<file path="src/rtl/bch63_pkg.sv">
// bch63_pkg: GF(2^6) arithmetic, code constants and FSM types shared by the BCH(63,51) decoder.
package bch63_pkg;
    localparam int N = 63;
    localparam int K = 51;
    localparam logic [6:0] PRIM_POLY = 7'b100_0011;
    localparam logic [5:0] ALPHA  = 6'b00_0010;
    localparam logic [5:0] ALPHA2 = 6'b00_0100;
    localparam logic [5:0] ALPHA3 = 6'b00_1000;
    typedef enum logic [1:0] {RECV, CALC, SEND} state_t;
    typedef enum logic [1:0] {ERR_NONE, ERR_SINGLE, ERR_DOUBLE, ERR_UNCORR} err_t;
    function automatic logic [5:0] gf_mul(input logic [5:0] a, input logic [5:0] b);
        logic [5:0] p, x;
        p = '0;
        x = a;
        for (int i = 0; i < 6; i++) begin
            p ^= b[i] ? x : 6'd0;
            x = {x[4:0], 1'b0} ^ (x[5] ? PRIM_POLY[5:0] : 6'd0);
        end
        return p;
    endfunction
    function automatic logic [5:0] gf_cube(input logic [5:0] a);
        return gf_mul(gf_mul(a, a), a);
    endfunction
endpackage

</file>
<file path="src/rtl/bch_dec_63_51_gf64_mul.sv">
// gf64_mul: combinational general multiplier over GF(2^6) modulo x^6+x+1.
module gf64_mul
    import bch63_pkg::*;
(
    input  logic [5:0] a,
    input  logic [5:0] b,
    output logic [5:0] p
);
    assign p = gf_mul(a, b);
endmodule

</file>
<file path="src/rtl/bch_dec_63_51.sv">
// bch_dec_63_51: serial two-error-correcting BCH(63,51) decoder, MSB first in and out.
// Define BCH_DEC_UNCORR_FLAG_EN to add the out_uncorr status port.
module bch_dec_63_51
    import bch63_pkg::*;
(
    input  logic clk,
    input  logic rst,
    input  logic in_valid,
    input  logic in_data,
    output logic in_ready,
    output logic out_valid,
    output logic out_data,
    input  logic out_ready
`ifdef BCH_DEC_UNCORR_FLAG_EN
    ,
    output logic out_uncorr
`endif
);
    state_t state, state_n;
    err_t ecls;
    logic [62:0] sreg;
    logic [5:0] cnt, s1, s3, t1, t2, sq, cube, d;
    logic last, acc, xfer, load, flip, done;

    gf64_mul u_sq   (.a(s1), .b(s1), .p(sq));
    gf64_mul u_cube (.a(sq), .b(s1), .p(cube));
    assign d = s3 ^ cube;

    always_ff @(posedge clk or posedge rst)
        if (rst) state <= RECV;
        else     state <= state_n;

    always_comb begin
        state_n = (state == RECV && acc && cnt == 6'(N - 1)) ? CALC :
                  (state == CALC)                             ? SEND :
                  (state == SEND && done)                     ? RECV : state;
    end

    // Output bits are produced into a register one step ahead of the
    // handshake, so out_data stays put while the receiver stalls.
    always_comb begin
        acc  = in_valid & in_ready;
        xfer = out_valid & out_ready;
        load = (state == SEND) & ~last & (~out_valid | out_ready);
        done = xfer & last;
        flip = (ecls == ERR_SINGLE || ecls == ERR_DOUBLE) && (s1 ^ t1 ^ t2) == 6'd0;
    end

    always_ff @(posedge clk or posedge rst) begin
        if (rst) begin
            in_ready  <= 1'b0;
            out_valid <= 1'b0;
            out_data  <= 1'b0;
            cnt       <= '0;
            sreg      <= '0;
            s1        <= '0;
            s3        <= '0;
            t1        <= '0;
            t2        <= '0;
            ecls      <= ERR_NONE;
            last      <= 1'b0;
        end else begin
            in_ready <= state_n == RECV;
            if (acc || load) cnt <= (cnt == 6'(N - 1)) ? 6'd0 : cnt + 6'd1;
            if (acc) begin
                sreg <= {sreg[61:0], in_data};
                s1   <= gf_mul(s1, ALPHA) ^ {5'd0, in_data};
                s3   <= gf_mul(s3, ALPHA3) ^ {5'd0, in_data};
            end
            if (state == CALC) begin
                ecls <= (s1 == 6'd0) ? ((s3 == 6'd0) ? ERR_NONE : ERR_UNCORR) :
                        (d == 6'd0)  ? ERR_SINGLE : ERR_DOUBLE;
                t1   <= gf_mul(sq, ALPHA);
                t2   <= gf_mul(d, ALPHA2);
            end
            if (load) begin
                out_data  <= sreg[62] ^ flip;
                out_valid <= 1'b1;
                sreg      <= {sreg[61:0], 1'b0};
                t1        <= gf_mul(t1, ALPHA);
                t2        <= gf_mul(t2, ALPHA2);
                last      <= cnt == 6'(N - 1);
            end else if (xfer) begin
                out_valid <= 1'b0;
            end
            if (done) begin
                s1   <= '0;
                s3   <= '0;
                last <= 1'b0;
            end
        end
    end

`ifdef BCH_DEC_UNCORR_FLAG_EN
    assign out_uncorr = (state == SEND) && (ecls == ERR_UNCORR);
`endif
endmodule

</file>
<file path="config.mk">
export PLATFORM = asap7
export DESIGN_NAME = bch_dec_63_51
export DESIGN_NICKNAME = d
export VERILOG_FILES = /design/src/rtl/bch63_pkg.sv /design/src/rtl/bch_dec_63_51_gf64_mul.sv /design/src/rtl/bch_dec_63_51.sv
export SDC_FILE = /design/constraint.sdc
export NUM_CORES = 1
export LEC_CHECK = 0
export ABC_AREA = 1
export CAP_MARGIN = 20
export CORE_ASPECT_RATIO = 1.1
export CORE_MARGIN = 1.5
export CORE_UTILIZATION = 60
export CORNER = TC
export CTS_CLUSTER_DIAMETER = 40
export DETAILED_ROUTE_END_ITERATION = 6
export DONT_BUFFER_PORTS = 1
export MAX_ROUTING_LAYER = M5
export PLACE_DENSITY_LB_ADDON = 0.25
export SLEW_MARGIN = 20
export SYNTH_ARGS = -nofsm -noshare
export SYNTH_HDL_FRONTEND = slang
export SYNTH_SLANG_ARGS = --single-unit
</file>
<file path="constraint.sdc">
# times in ps, capacitances in fF
create_clock -name clk -period 400 [get_ports clk]
set_input_delay 80 -clock clk [delete_from_list [all_inputs] [get_ports clk]]
set_output_delay 80 -clock clk [all_outputs]
set_load 1 [all_outputs]
</file>
==> results.py, run 1 <==
metrics = {
    "route": {
        "ant_nets": 0,
        "vias_per_cell": 6.996,
        "first_pass_iters": 4,
        "finalWirelength_mm": 1.360,
        "drt_iter0_drc": 170,
        "via_count": 5303,
        "avgRoutedWirePerCell_um": 1.794,
        "drc": 0,
    },
    "clocking": {
        "cts_setup_buffers": 0,
        "htree_levels": 3,
        "cts_tree": "built",
        "clockRootBuffer": "BUFx4",
        "clockBufferDepth": 2,
        "cts_sinks": 101,
        "insertion_delay_ps": 68,
        "cts_buffers": 9,
        "path_clk_slew_ps": 31,
    },
    "cells_and_area": {
        "final_area_um2": 92.52,
        "fill_cells": 677,
        "final_core_util_pct": 67.47,
        "area_delta_synth_final_pct": 8.945,
        "final_nets": 668,
        "drive_above_1_share_pct": 14.22,
        "final_cell_mix": "DFFASRHQNx1 (101), TIEHIx1 (101), OAI21x1 (81)",
        "stdcell_count": 758,
        "diodes": 0,
    },
    "floorplanning": {
        "fp.dieW_um": 14.34,
        "dieArea_um2": 222.0,
        "std_cell_rows": 45,
        "core_area_um2": 137.1,
        "io-pin-count": 8,
        "die_h_um": 15.48,
        "start_util_pct": 61.93,
    },
    "pwr": {
        "power_mw": 1.592,
        "swShare_pct": 46.56,
        "switchingPower_mw": 0.7414,
        "p_leak_nw": 58.37,
        "irDropWorstVdd_v": 0.01233,
        "combPwrFrac_pct": 57.8,
        "powerDensity_mw_per_mm2": 17210,
        "p_seq_share_pct": 31.4,
        "p_int_mw": 0.8508,
        "power_frac_clock_pct": 10.8,
    },
    "global_route": {
        "grt_pass1_vias": 4899,
        "grt_pass1_wl_mm": 2.324,
        "use_m4_pct": 1.619,
        "grt_most_used_layer": "M2",
        "use_m2_pct": 18.59,
        "grt_max_degree": 74,
        "grt_overflow": 0,
        "grt_use_total_pct": 9.983,
        "m3_usage_pct": 15.61,
    },
    "worst_setup_path": {
        "critical_path_depth": 6,
        "crit_end": "sreg[20]$_DFFE_PP0P_",
        "rrSetupSlack_ps": 20,
        "crit_path_start": "state[1]$_DFF_PP0_",
        "cp_slowest_cell": "DFFASRHQNx1",
        "r2r-end": "sreg[20]$_DFFE_PP0P_",
        "crit_fanout": 62,
        "required_ps": 447,
        "cp-end-kind": "flip-flop",
        "r2r_cells": 6,
        "cp.buffers_inverters": 2,
        "crit_path_max_incr_delay_ps": 83,
        "critPathTopFamily": "flip-flops",
        "critPathArrivalTime_ps": 427,
        "crit_type": "reg2reg",
        "path_cells": "INVx1 -> AND3x1 -> OA21x2 -> NOR2x1 -> BUFx8 -> OAI21x1",
        "r2r-start": "state[1]$_DFF_PP0_",
        "cp-start-kind": "flip-flop",
    },
    "timing": {
        "rsz0062_at_grt": "false",
        "hold_slack_ps": 19.59,
        "period_share_pct": 95.00,
        "setup_viol": 0,
        "worst_pin_slew_ps": 210.9,
        "hold_viol_final": 0,
        "min_period_ps": 380.0,
        "setup_ws_ps": 20.01,
        "skew_ps": 5.625,
        "tns_ps": 0,
        "slew_headroom_pct": 34.10,
        "fmax_mhz": 2632,
        "drv_slew": 0,
    },
    "hold_path": {
        "hold_class": "in2reg",
    },
    "synthesis": {
        "synth_top_area_share_pct": 45.08,
        "synth_flop_cell": "DFFASRHQNx1",
        "ys_top_cells_by_area": "DFFASRHQNx1 (45%), OAI21x1 (11%), OR3x1 (6.2%)",
        "yosys.area.top_type": "DFFASRHQNx1",
        "ys_ff_latch": 101,
        "syn_avg_cell_area_um2": 0.1480,
        "netlist_instances": 574,
        "async_reset_ff_share_pct": 100.0,
        "ys_types": 33,
        "syn-cell-area_um2": 84.93,
        "yosysWarnings": 1,
        "seq_area_frac_synth_pct": 45.08,
    },
    "placement": {
        "place_inst": 741,
        "hpwlAfterDp_um": 965.4,
        "io_buffers": 0,
        "routabilityCongestion": 0.5848,
        "placed_cell_area_um2": 90.06,
        "dp_slack_ps": 18.52,
    },
    "run_status": {
        "status": "finished clean",
    },
    "job": {
        "maxCapViolCount": 0,
    },
}
-- sequential cells by signal, indices dropped and copies added, names as in the netlist --
name / cells
sreg: 63
cnt: 6
s1: 6
s3: 6
t1: 6
t2: 6
ecls: 2
state: 2
in_ready: 1
last: 1
out_data: 1
out_valid: 1
-- repair_timing --
action / 4_1_cts / 5_1_grt
resized for setup: 0 / 1
setup endpoints to repair: 0 / 3
endpoints found under the hold margin: 0 / 1
hold buffers: 0 / 1
-- synth_stat cells (11+ instances only) --
master / count
NAND2x1: 34
NOR2x1: 39
XOR2x2: 27
OR3x1: 60
BUFx2: 26
AO21x1: 28
DFFASRHQNx1: 101
AOI21x1: 23
OAI21x1: 81
INVx1: 56
AND3x1: 24
XNOR2x2: 14
AND2x2: 11
-- worst register-to-register path: cells and delay by family (launching register included) --
kind | cells | stage delay, ps
DFF | 1 | 83
AOI/OAI and AO/OA | 2 | 125
and+or+nand+nor | 2 | 71
buffers and inverters | 2 | 82
-- per-layer routing --
metal	up-vias	wire length, um
M1	1967	-
M2	3073	528
M3	244	713
M4	19	100
M5	0	16
M6	0	0
M7	-	0
-- cell families after synthesis --
logic type / Yosys count / share of synthesized area, %
other cells: 1 / 0.05150
compound gates: 149 / 19.59
xor+xnor: 46 / 8.773
buf+inv: 95 / 6.833
simple gates: 182 / 19.67
flops: 101 / 45.08
-- power groups by stage --
stage | logic (mW) | registers (mW) | clock network (mW)
after floorplan | 0.879 | 0.487 | 0
after global placement | 0.900 | 0.507 | 0
after detailed placement | 0.917 | 0.509 | 0
after CTS | 0.919 | 0.501 | 0.173
after global routing | 0.962 | 0.509 | 0.182
final | 0.920 | 0.501 | 0.171
-- cell type report --
type | count | area, um2 | share of cell area, %
clock inverters | 6 | 1.268 | 1.371
repair buffers | 13 | 1.327 | 1.434
clock buffers | 10 | 1.094 | 1.182
flip-flops and latches | 101 | 38.29 | 41.38
tie cells | 101 | 4.418 | 4.775
inverters | 60 | 2.712 | 2.931
well taps | 90 | 2.624 | 2.836
multi-input cells | 377 | 40.79 | 44.09
-- worst min path at each step --
stage	from	endpoint	slack (ps)	depth (start not counted)
6_report	out_ready	out_valid$_DFFE_PP0P_	20	2
5_1_grt	out_ready	out_valid$_DFFE_PP0P_	16	2
4_1_cts	out_ready	out_valid$_DFFE_PP0P_	1	1
3_5_place_dp	sreg[21]$_DFFE_PP0P_	sreg[22]$_DFFE_PP0P_	56	1
3_3_place_gp	sreg[20]$_DFFE_PP0P_	sreg[21]$_DFFE_PP0P_	55	1
2_1_floorplan	sreg[9]$_DFFE_PP0P_	sreg[10]$_DFFE_PP0P_	54	1
Power figures use the tool's default switching activity.
==> run 2: changes to the inputs <==
PLACE_DENSITY_LB_ADDON = 0.15   (was 0.25)
==> run 2 against run 1 <==
Sequential share of layout area down 0.078 points. Non-clock buffer count unchanged. Final cell count unchanged. Register-to-register slack about the same. Flip-flop and latch count unchanged. Final area up 0.19%. Count of clock-buffer cells in the layout up 1. Critical path depth up 1. Critical endpoint is now sreg[56]$_DFFE_PP0P_. Largest cell class unchanged.
==> results.py, run 2 (synthesis results as in run 1) <==
metrics = {
    "floorplanning": {
        "core_area_um2": 137.1,
        "io-pin-count": 8,
        "dieArea_um2": 222.0,
        "std_cell_rows": 45,
        "die_h_um": 15.48,
        "fp.dieW_um": 14.34,
        "start_util_pct": 61.93,
    },
    "route": {
        "vias_per_cell": 6.966,
        "drt-m2-wl_um": 529,
        "drc": 0,
        "drt_iter0_drc": 224,
        "ant_nets": 0,
        "via_count": 5280,
        "dr_wl_m4_um": 111,
        "finalWirelength_mm": 1.378,
        "route.m3.wl_um": 721,
        "avgRoutedWirePerCell_um": 1.818,
        "first_pass_iters": 4,
    },
    "cells_and_area": {
        "final_core_util_pct": 67.60,
        "final_nets": 668,
        "diodes": 0,
        "final_cell_mix": "DFFASRHQNx1 (101), TIEHIx1 (101), OAI21x1 (81)",
        "fill_cells": 692,
        "largest_register_ffs": 63,
        "area_delta_synth_final_pct": 9.151,
        "stdcell_count": 758,
        "largest_register": "sreg",
        "final_area_um2": 92.70,
        "drive_above_1_share_pct": 14.22,
    },
    "job": {
        "maxCapViolCount": 0,
    },
    "global_route": {
        "grt_overflow": 0,
        "grt_pass1_vias": 4824,
        "grt_max_degree": 74,
        "grt_use_total_pct": 10.15,
        "grt_pass1_wl_mm": 2.321,
    },
    "timing": {
        "hold_viol_final": 0,
        "skew_ps": 5.627,
        "setup_viol": 0,
        "hold_slack_ps": 18.09,
        "min_period_ps": 379.9,
        "rsz0062_at_grt": "false",
        "tns_ps": 0,
        "setup_ws_ps": 20.13,
        "period_share_pct": 94.97,
        "drv_slew": 0,
        "worst_pin_slew_ps": 181.0,
        "slew_headroom_pct": 43.45,
        "fmax_mhz": 2632,
    },
    "clocking": {
        "clockRootBuffer": "BUFx4",
        "path_clk_slew_ps": 32,
        "ctsResizeCount": 0,
        "cts_sinks": 101,
        "insertion_delay_ps": 69,
        "htree_levels": 3,
        "cts_buffers": 9,
        "cts_setup_buffers": 0,
        "clockBufferDepth": 2,
        "cts_tree": "built",
    },
    "worst_setup_path": {
        "crit_fanout": 61,
        "crit_path_start": "state[1]$_DFF_PP0_",
        "path_cells": "INVx1 -> AND3x1 -> OA21x2 -> NOR2x1 -> BUFx6f -> NOR2x1 -> AO21x1",
        "r2r_cells": 7,
        "cp_slowest_cell": "DFFASRHQNx1",
        "required_ps": 453,
        "cp-start-kind": "flip-flop",
        "cp-end-kind": "flip-flop",
        "critPathMostFrequentCell": "NOR2x1",
        "crit_end": "sreg[56]$_DFFE_PP0P_",
        "crit_path_max_incr_delay_ps": 84,
        "rrSetupSlack_ps": 20,
        "r2r-start": "state[1]$_DFF_PP0_",
        "r2r-end": "sreg[56]$_DFFE_PP0P_",
        "critPathArrivalTime_ps": 432,
        "crit_type": "reg2reg",
    },
    "pwr": {
        "irDropWorstVdd_v": 0.01061,
        "p_leak_nw": 58.71,
        "powerDensity_mw_per_mm2": 17280,
        "power_mw": 1.602,
    },
    "placement": {
        "routabilityCongestion": 0.5815,
        "dp_slack_ps": 28.48,
        "place_inst": 741,
        "placed_cell_area_um2": 90.12,
        "hpwlAfterDp_um": 967.8,
        "io_buffers": 0,
    },
    "hold_path": {
        "hold_class": "in2async",
    },
    "run_status": {
        "status": "finished clean",
    },
}
[run 2: timing repair]
| action | in CTS | in global routing |
|---|---|---|
| hold buffers | 1 | 0 |
| endpoints found under the setup margin | 0 | 0 |
| endpoints found under the hold margin | 1 | 0 |
[run 2: area by class of cell]
class                      count  area, um2  area share, %
tie                          101      4.418          4.766
multi-input combinational    377      40.79          44.01
timing repair buffer          13      1.356          1.463
clock inverter                 5      1.210          1.305
clock buffer                  11      1.298          1.400
sequential                   101      38.29          41.30
tap                           90      2.624          2.831
inverter                      60      2.712          2.925
[run 2: metal layers]
metal  global-route usage [%]  vias up  part of all wire [%]
M3                      15.77      284                    52
M6                          -        0                     0
M4                      1.812       16                   8.1
M7                          -        -                     0
M2                      18.91     3013                    38
M1                          -     1967                     -
M5                      1.537        0                   1.1
[run 2: worst max-delay path, delay by kind of cell (launching register included)]
kind,cells,cell delay [ps]
flip-flops,1,84
AND/OR/NAND/NOR,3,96
buffers and inverters,2,79
AO/OA/AOI/OAI,2,66
[run 2: power by group]
group | switching (mW) | total [mW] | internal (mW) | leakage, nW
registers | 0.103 | 0.504 | 0.401 | 15.5
logic | 0.528 | 0.918 | 0.390 | 40.8
clock network | 0.111 | 0.180 | 0.0691 | 2.36
total | 0.742 | 1.60 | 0.860 | 58.7
[run 2: worst min path at each step]
stage / startpoint / to / slack (ps) / depth (start not counted)
5_1_grt: out_ready / out_valid$_DFFE_PP0P_ / 16 / 2
3_5_place_dp: sreg[35]$_DFFE_PP0P_ / sreg[36]$_DFFE_PP0P_ / 56 / 1
2_1_floorplan: sreg[9]$_DFFE_PP0P_ / sreg[10]$_DFFE_PP0P_ / 54 / 1
4_1_cts: out_ready / out_valid$_DFFE_PP0P_ / 17 / 2
6_report: rst / sreg[55]$_DFFE_PP0P_ / 18 / 1
3_3_place_gp: sreg[20]$_DFFE_PP0P_ / sreg[21]$_DFFE_PP0P_ / 55 / 1
==> run 3: changes to the inputs <==
CORE_ASPECT_RATIO = 0.8   (was 1.1)
==> run 3 against run 2 <==
Die area is 0.17% higher. First-iteration DRC count fell by 28%. Critical path depth rose by 1. Register-to-register slack better by 6 ps. Clock skew shrank 0.87 ps. Non-clock buffer count up 2. Combinational power is 1% higher. Setup slack better by 6.4 ps. Critical endpoint is now t2[1]$_DFFE_PP0P_. Largest power group unchanged.
==> results.py, run 3 (synthesis results as in run 1) <==
metrics = {
    "timing": {
        "tns_ps": 0,
        "drv_slew": 0,
        "hold_slack_ps": 16.73,
        "min_period_ps": 373.5,
        "slew_headroom_pct": 32.57,
        "setup_viol": 0,
        "period_share_pct": 93.38,
        "skew_ps": 4.758,
        "hold_viol_final": 0,
        "rsz0062_at_grt": "false",
        "worst_pin_slew_ps": 215.8,
        "fmax_mhz": 2677,
    },
    "worst_setup_path": {
        "r2r-start": "state[1]$_DFF_PP0_",
        "rrSetupSlack_ps": 26,
        "crit_path_max_incr_delay_ps": 84,
        "r2r-end": "t2[1]$_DFFE_PP0P_",
        "crit_type": "reg2reg",
        "crit_fanout": 74,
        "cp-end-kind": "flip-flop",
        "crit_path_start": "state[1]$_DFF_PP0_",
        "r2r_cells": 8,
        "crit_end": "t2[1]$_DFFE_PP0P_",
        "cp-start-kind": "flip-flop",
        "critPathArrivalTime_ps": 436,
        "path_cells": "INVx1 -> AND3x1 -> OA21x2 -> BUFx6f -> NOR2x1 -> INVx1 -> OA21x2 -> AOI21x1",
        "required_ps": 462,
        "cp_slowest_cell": "DFFASRHQNx1",
    },
    "cells_and_area": {
        "largest_register_ffs": 63,
        "area_delta_synth_final_pct": 8.086,
        "final_core_util_pct": 67.35,
        "final_nets": 670,
        "multi_input_area_um2": 40.79,
        "final_area_um2": 91.80,
        "diodes": 0,
        "drive_above_1_share_pct": 14.48,
        "seq_area_um2": 38.29,
        "fill_cells": 710,
        "final_cell_mix": "DFFASRHQNx1 (101), TIEHIx1 (101), OAI21x1 (81)",
        "largest_register": "sreg",
    },
    "clocking": {
        "cts_setup_buffers": 0,
        "clockRootBuffer": "BUFx4",
        "path_clk_slew_ps": 29,
        "cts_sinks": 101,
        "clockBufferDepth": 2,
        "ctsResizeCount": 0,
        "cts_tree": "built",
        "insertion_delay_ps": 66,
        "cts_buffers": 9,
        "htree_levels": 3,
    },
    "floorplanning": {
        "start_util_pct": 62.31,
        "std_cell_rows": 38,
        "fp.dieW_um": 16.30,
        "io-pin-count": 8,
        "die_h_um": 13.64,
        "dieArea_um2": 222.4,
        "core_area_um2": 136.3,
    },
    "route": {
        "first_pass_iters": 3,
        "ant_nets": 0,
        "avgRoutedWirePerCell_um": 1.847,
        "via_count": 5304,
        "drt_iter0_drc": 161,
        "finalWirelength_mm": 1.378,
        "vias_per_cell": 7.110,
        "drc": 0,
    },
    "job": {
        "maxCapViolCount": 0,
    },
    "global_route": {
        "grt_use_total_pct": 10.30,
        "grt_max_degree": 75,
        "grt_overflow": 0,
        "grt_pass1_wl_mm": 2.319,
        "grt_pass1_vias": 4714,
    },
    "pwr": {
        "powerDensity_mw_per_mm2": 17430,
        "power_mw": 1.600,
        "p_leak_nw": 58.90,
        "irDropWorstVdd_v": 0.005584,
    },
    "placement": {
        "hpwlAfterDp_um": 970.3,
        "io_buffers": 0,
        "placed_cell_area_um2": 89.94,
        "routabilityCongestion": 0.5780,
    },
    "hold_path": {
        "hold_class": "in2async",
    },
    "run_status": {
        "status": "finished clean",
    },
}
[run 3: changes by cell type in the layout (fill, tap and decap cells not counted), sizes merged]
| cell | before | now |
|---|---|---|
| CKINVDC | 3 | 0 |
| BUF | 24 | 29 |
[run 3: worst min path at each step]
stage	from	endpoint	cells after the start
after floorplan	sreg[9]$_DFFE_PP0P_	sreg[10]$_DFFE_PP0P_	1
after global placement	sreg[15]$_DFFE_PP0P_	sreg[16]$_DFFE_PP0P_	1
final	rst	state[1]$_DFF_PP0_	1
after CTS	out_ready	out_valid$_DFFE_PP0P_	1
after detailed placement	sreg[53]$_DFFE_PP0P_	sreg[54]$_DFFE_PP0P_	1
after global routing	out_ready	out_valid$_DFFE_PP0P_	2
[run 3: area by class of cell]
| class | instances | area share [%] |
|---|---|---|
| Clock inverter | 2 | 0.2065 |
| Sequential cell | 101 | 41.71 |
| Multi-Input combinational cell | 377 | 44.44 |
| Timing Repair Buffer | 15 | 1.731 |
| Inverter | 60 | 2.954 |
| Clock buffer | 14 | 1.731 |
| Tap cell | 76 | 2.414 |
| Tie cell | 101 | 4.813 |
[run 3: power by group]
group	leakage [nW]	switching, mW	internal (mW)
logic	41.2	0.531	0.397
clock network	2.16	0.0979	0.0734
registers	15.5	0.0999	0.401
[run 3: repair_timing]
action                                  4_1_cts  5_1_grt
endpoints found under the setup margin        0        0
hold buffers                                  0        1
endpoints found under the hold margin         0        1
[run 3: layer usage]
layer | up-vias | GRT usage (%) | wire length, um
M7 | - | - | 0
M6 | 0 | - | 0
M5 | 0 | 1.160 | 14
M4 | 19 | 2.617 | 112
M3 | 253 | 15.03 | 682
M2 | 3061 | 19.87 | 569
M1 | 1971 | - | -
[run 3: worst max-delay path, delay by kind of cell, from the launching register on]
family,cells,cell delay (ps)
and+or+nand+nor,2,102
buffers and inverters,3,100
DFF,1,84
AOI/OAI and AO/OA,3,65
[run 3: per-stage QoR]
step / cells / worst slack, ps
after global routing: 746 / 17.43
after global placement: 729 / 43.16
after floorplan: 674 / 51.84
after detailed placement: 729 / 35.46
after CTS: 745 / 31.21
final: 746 / 26.48
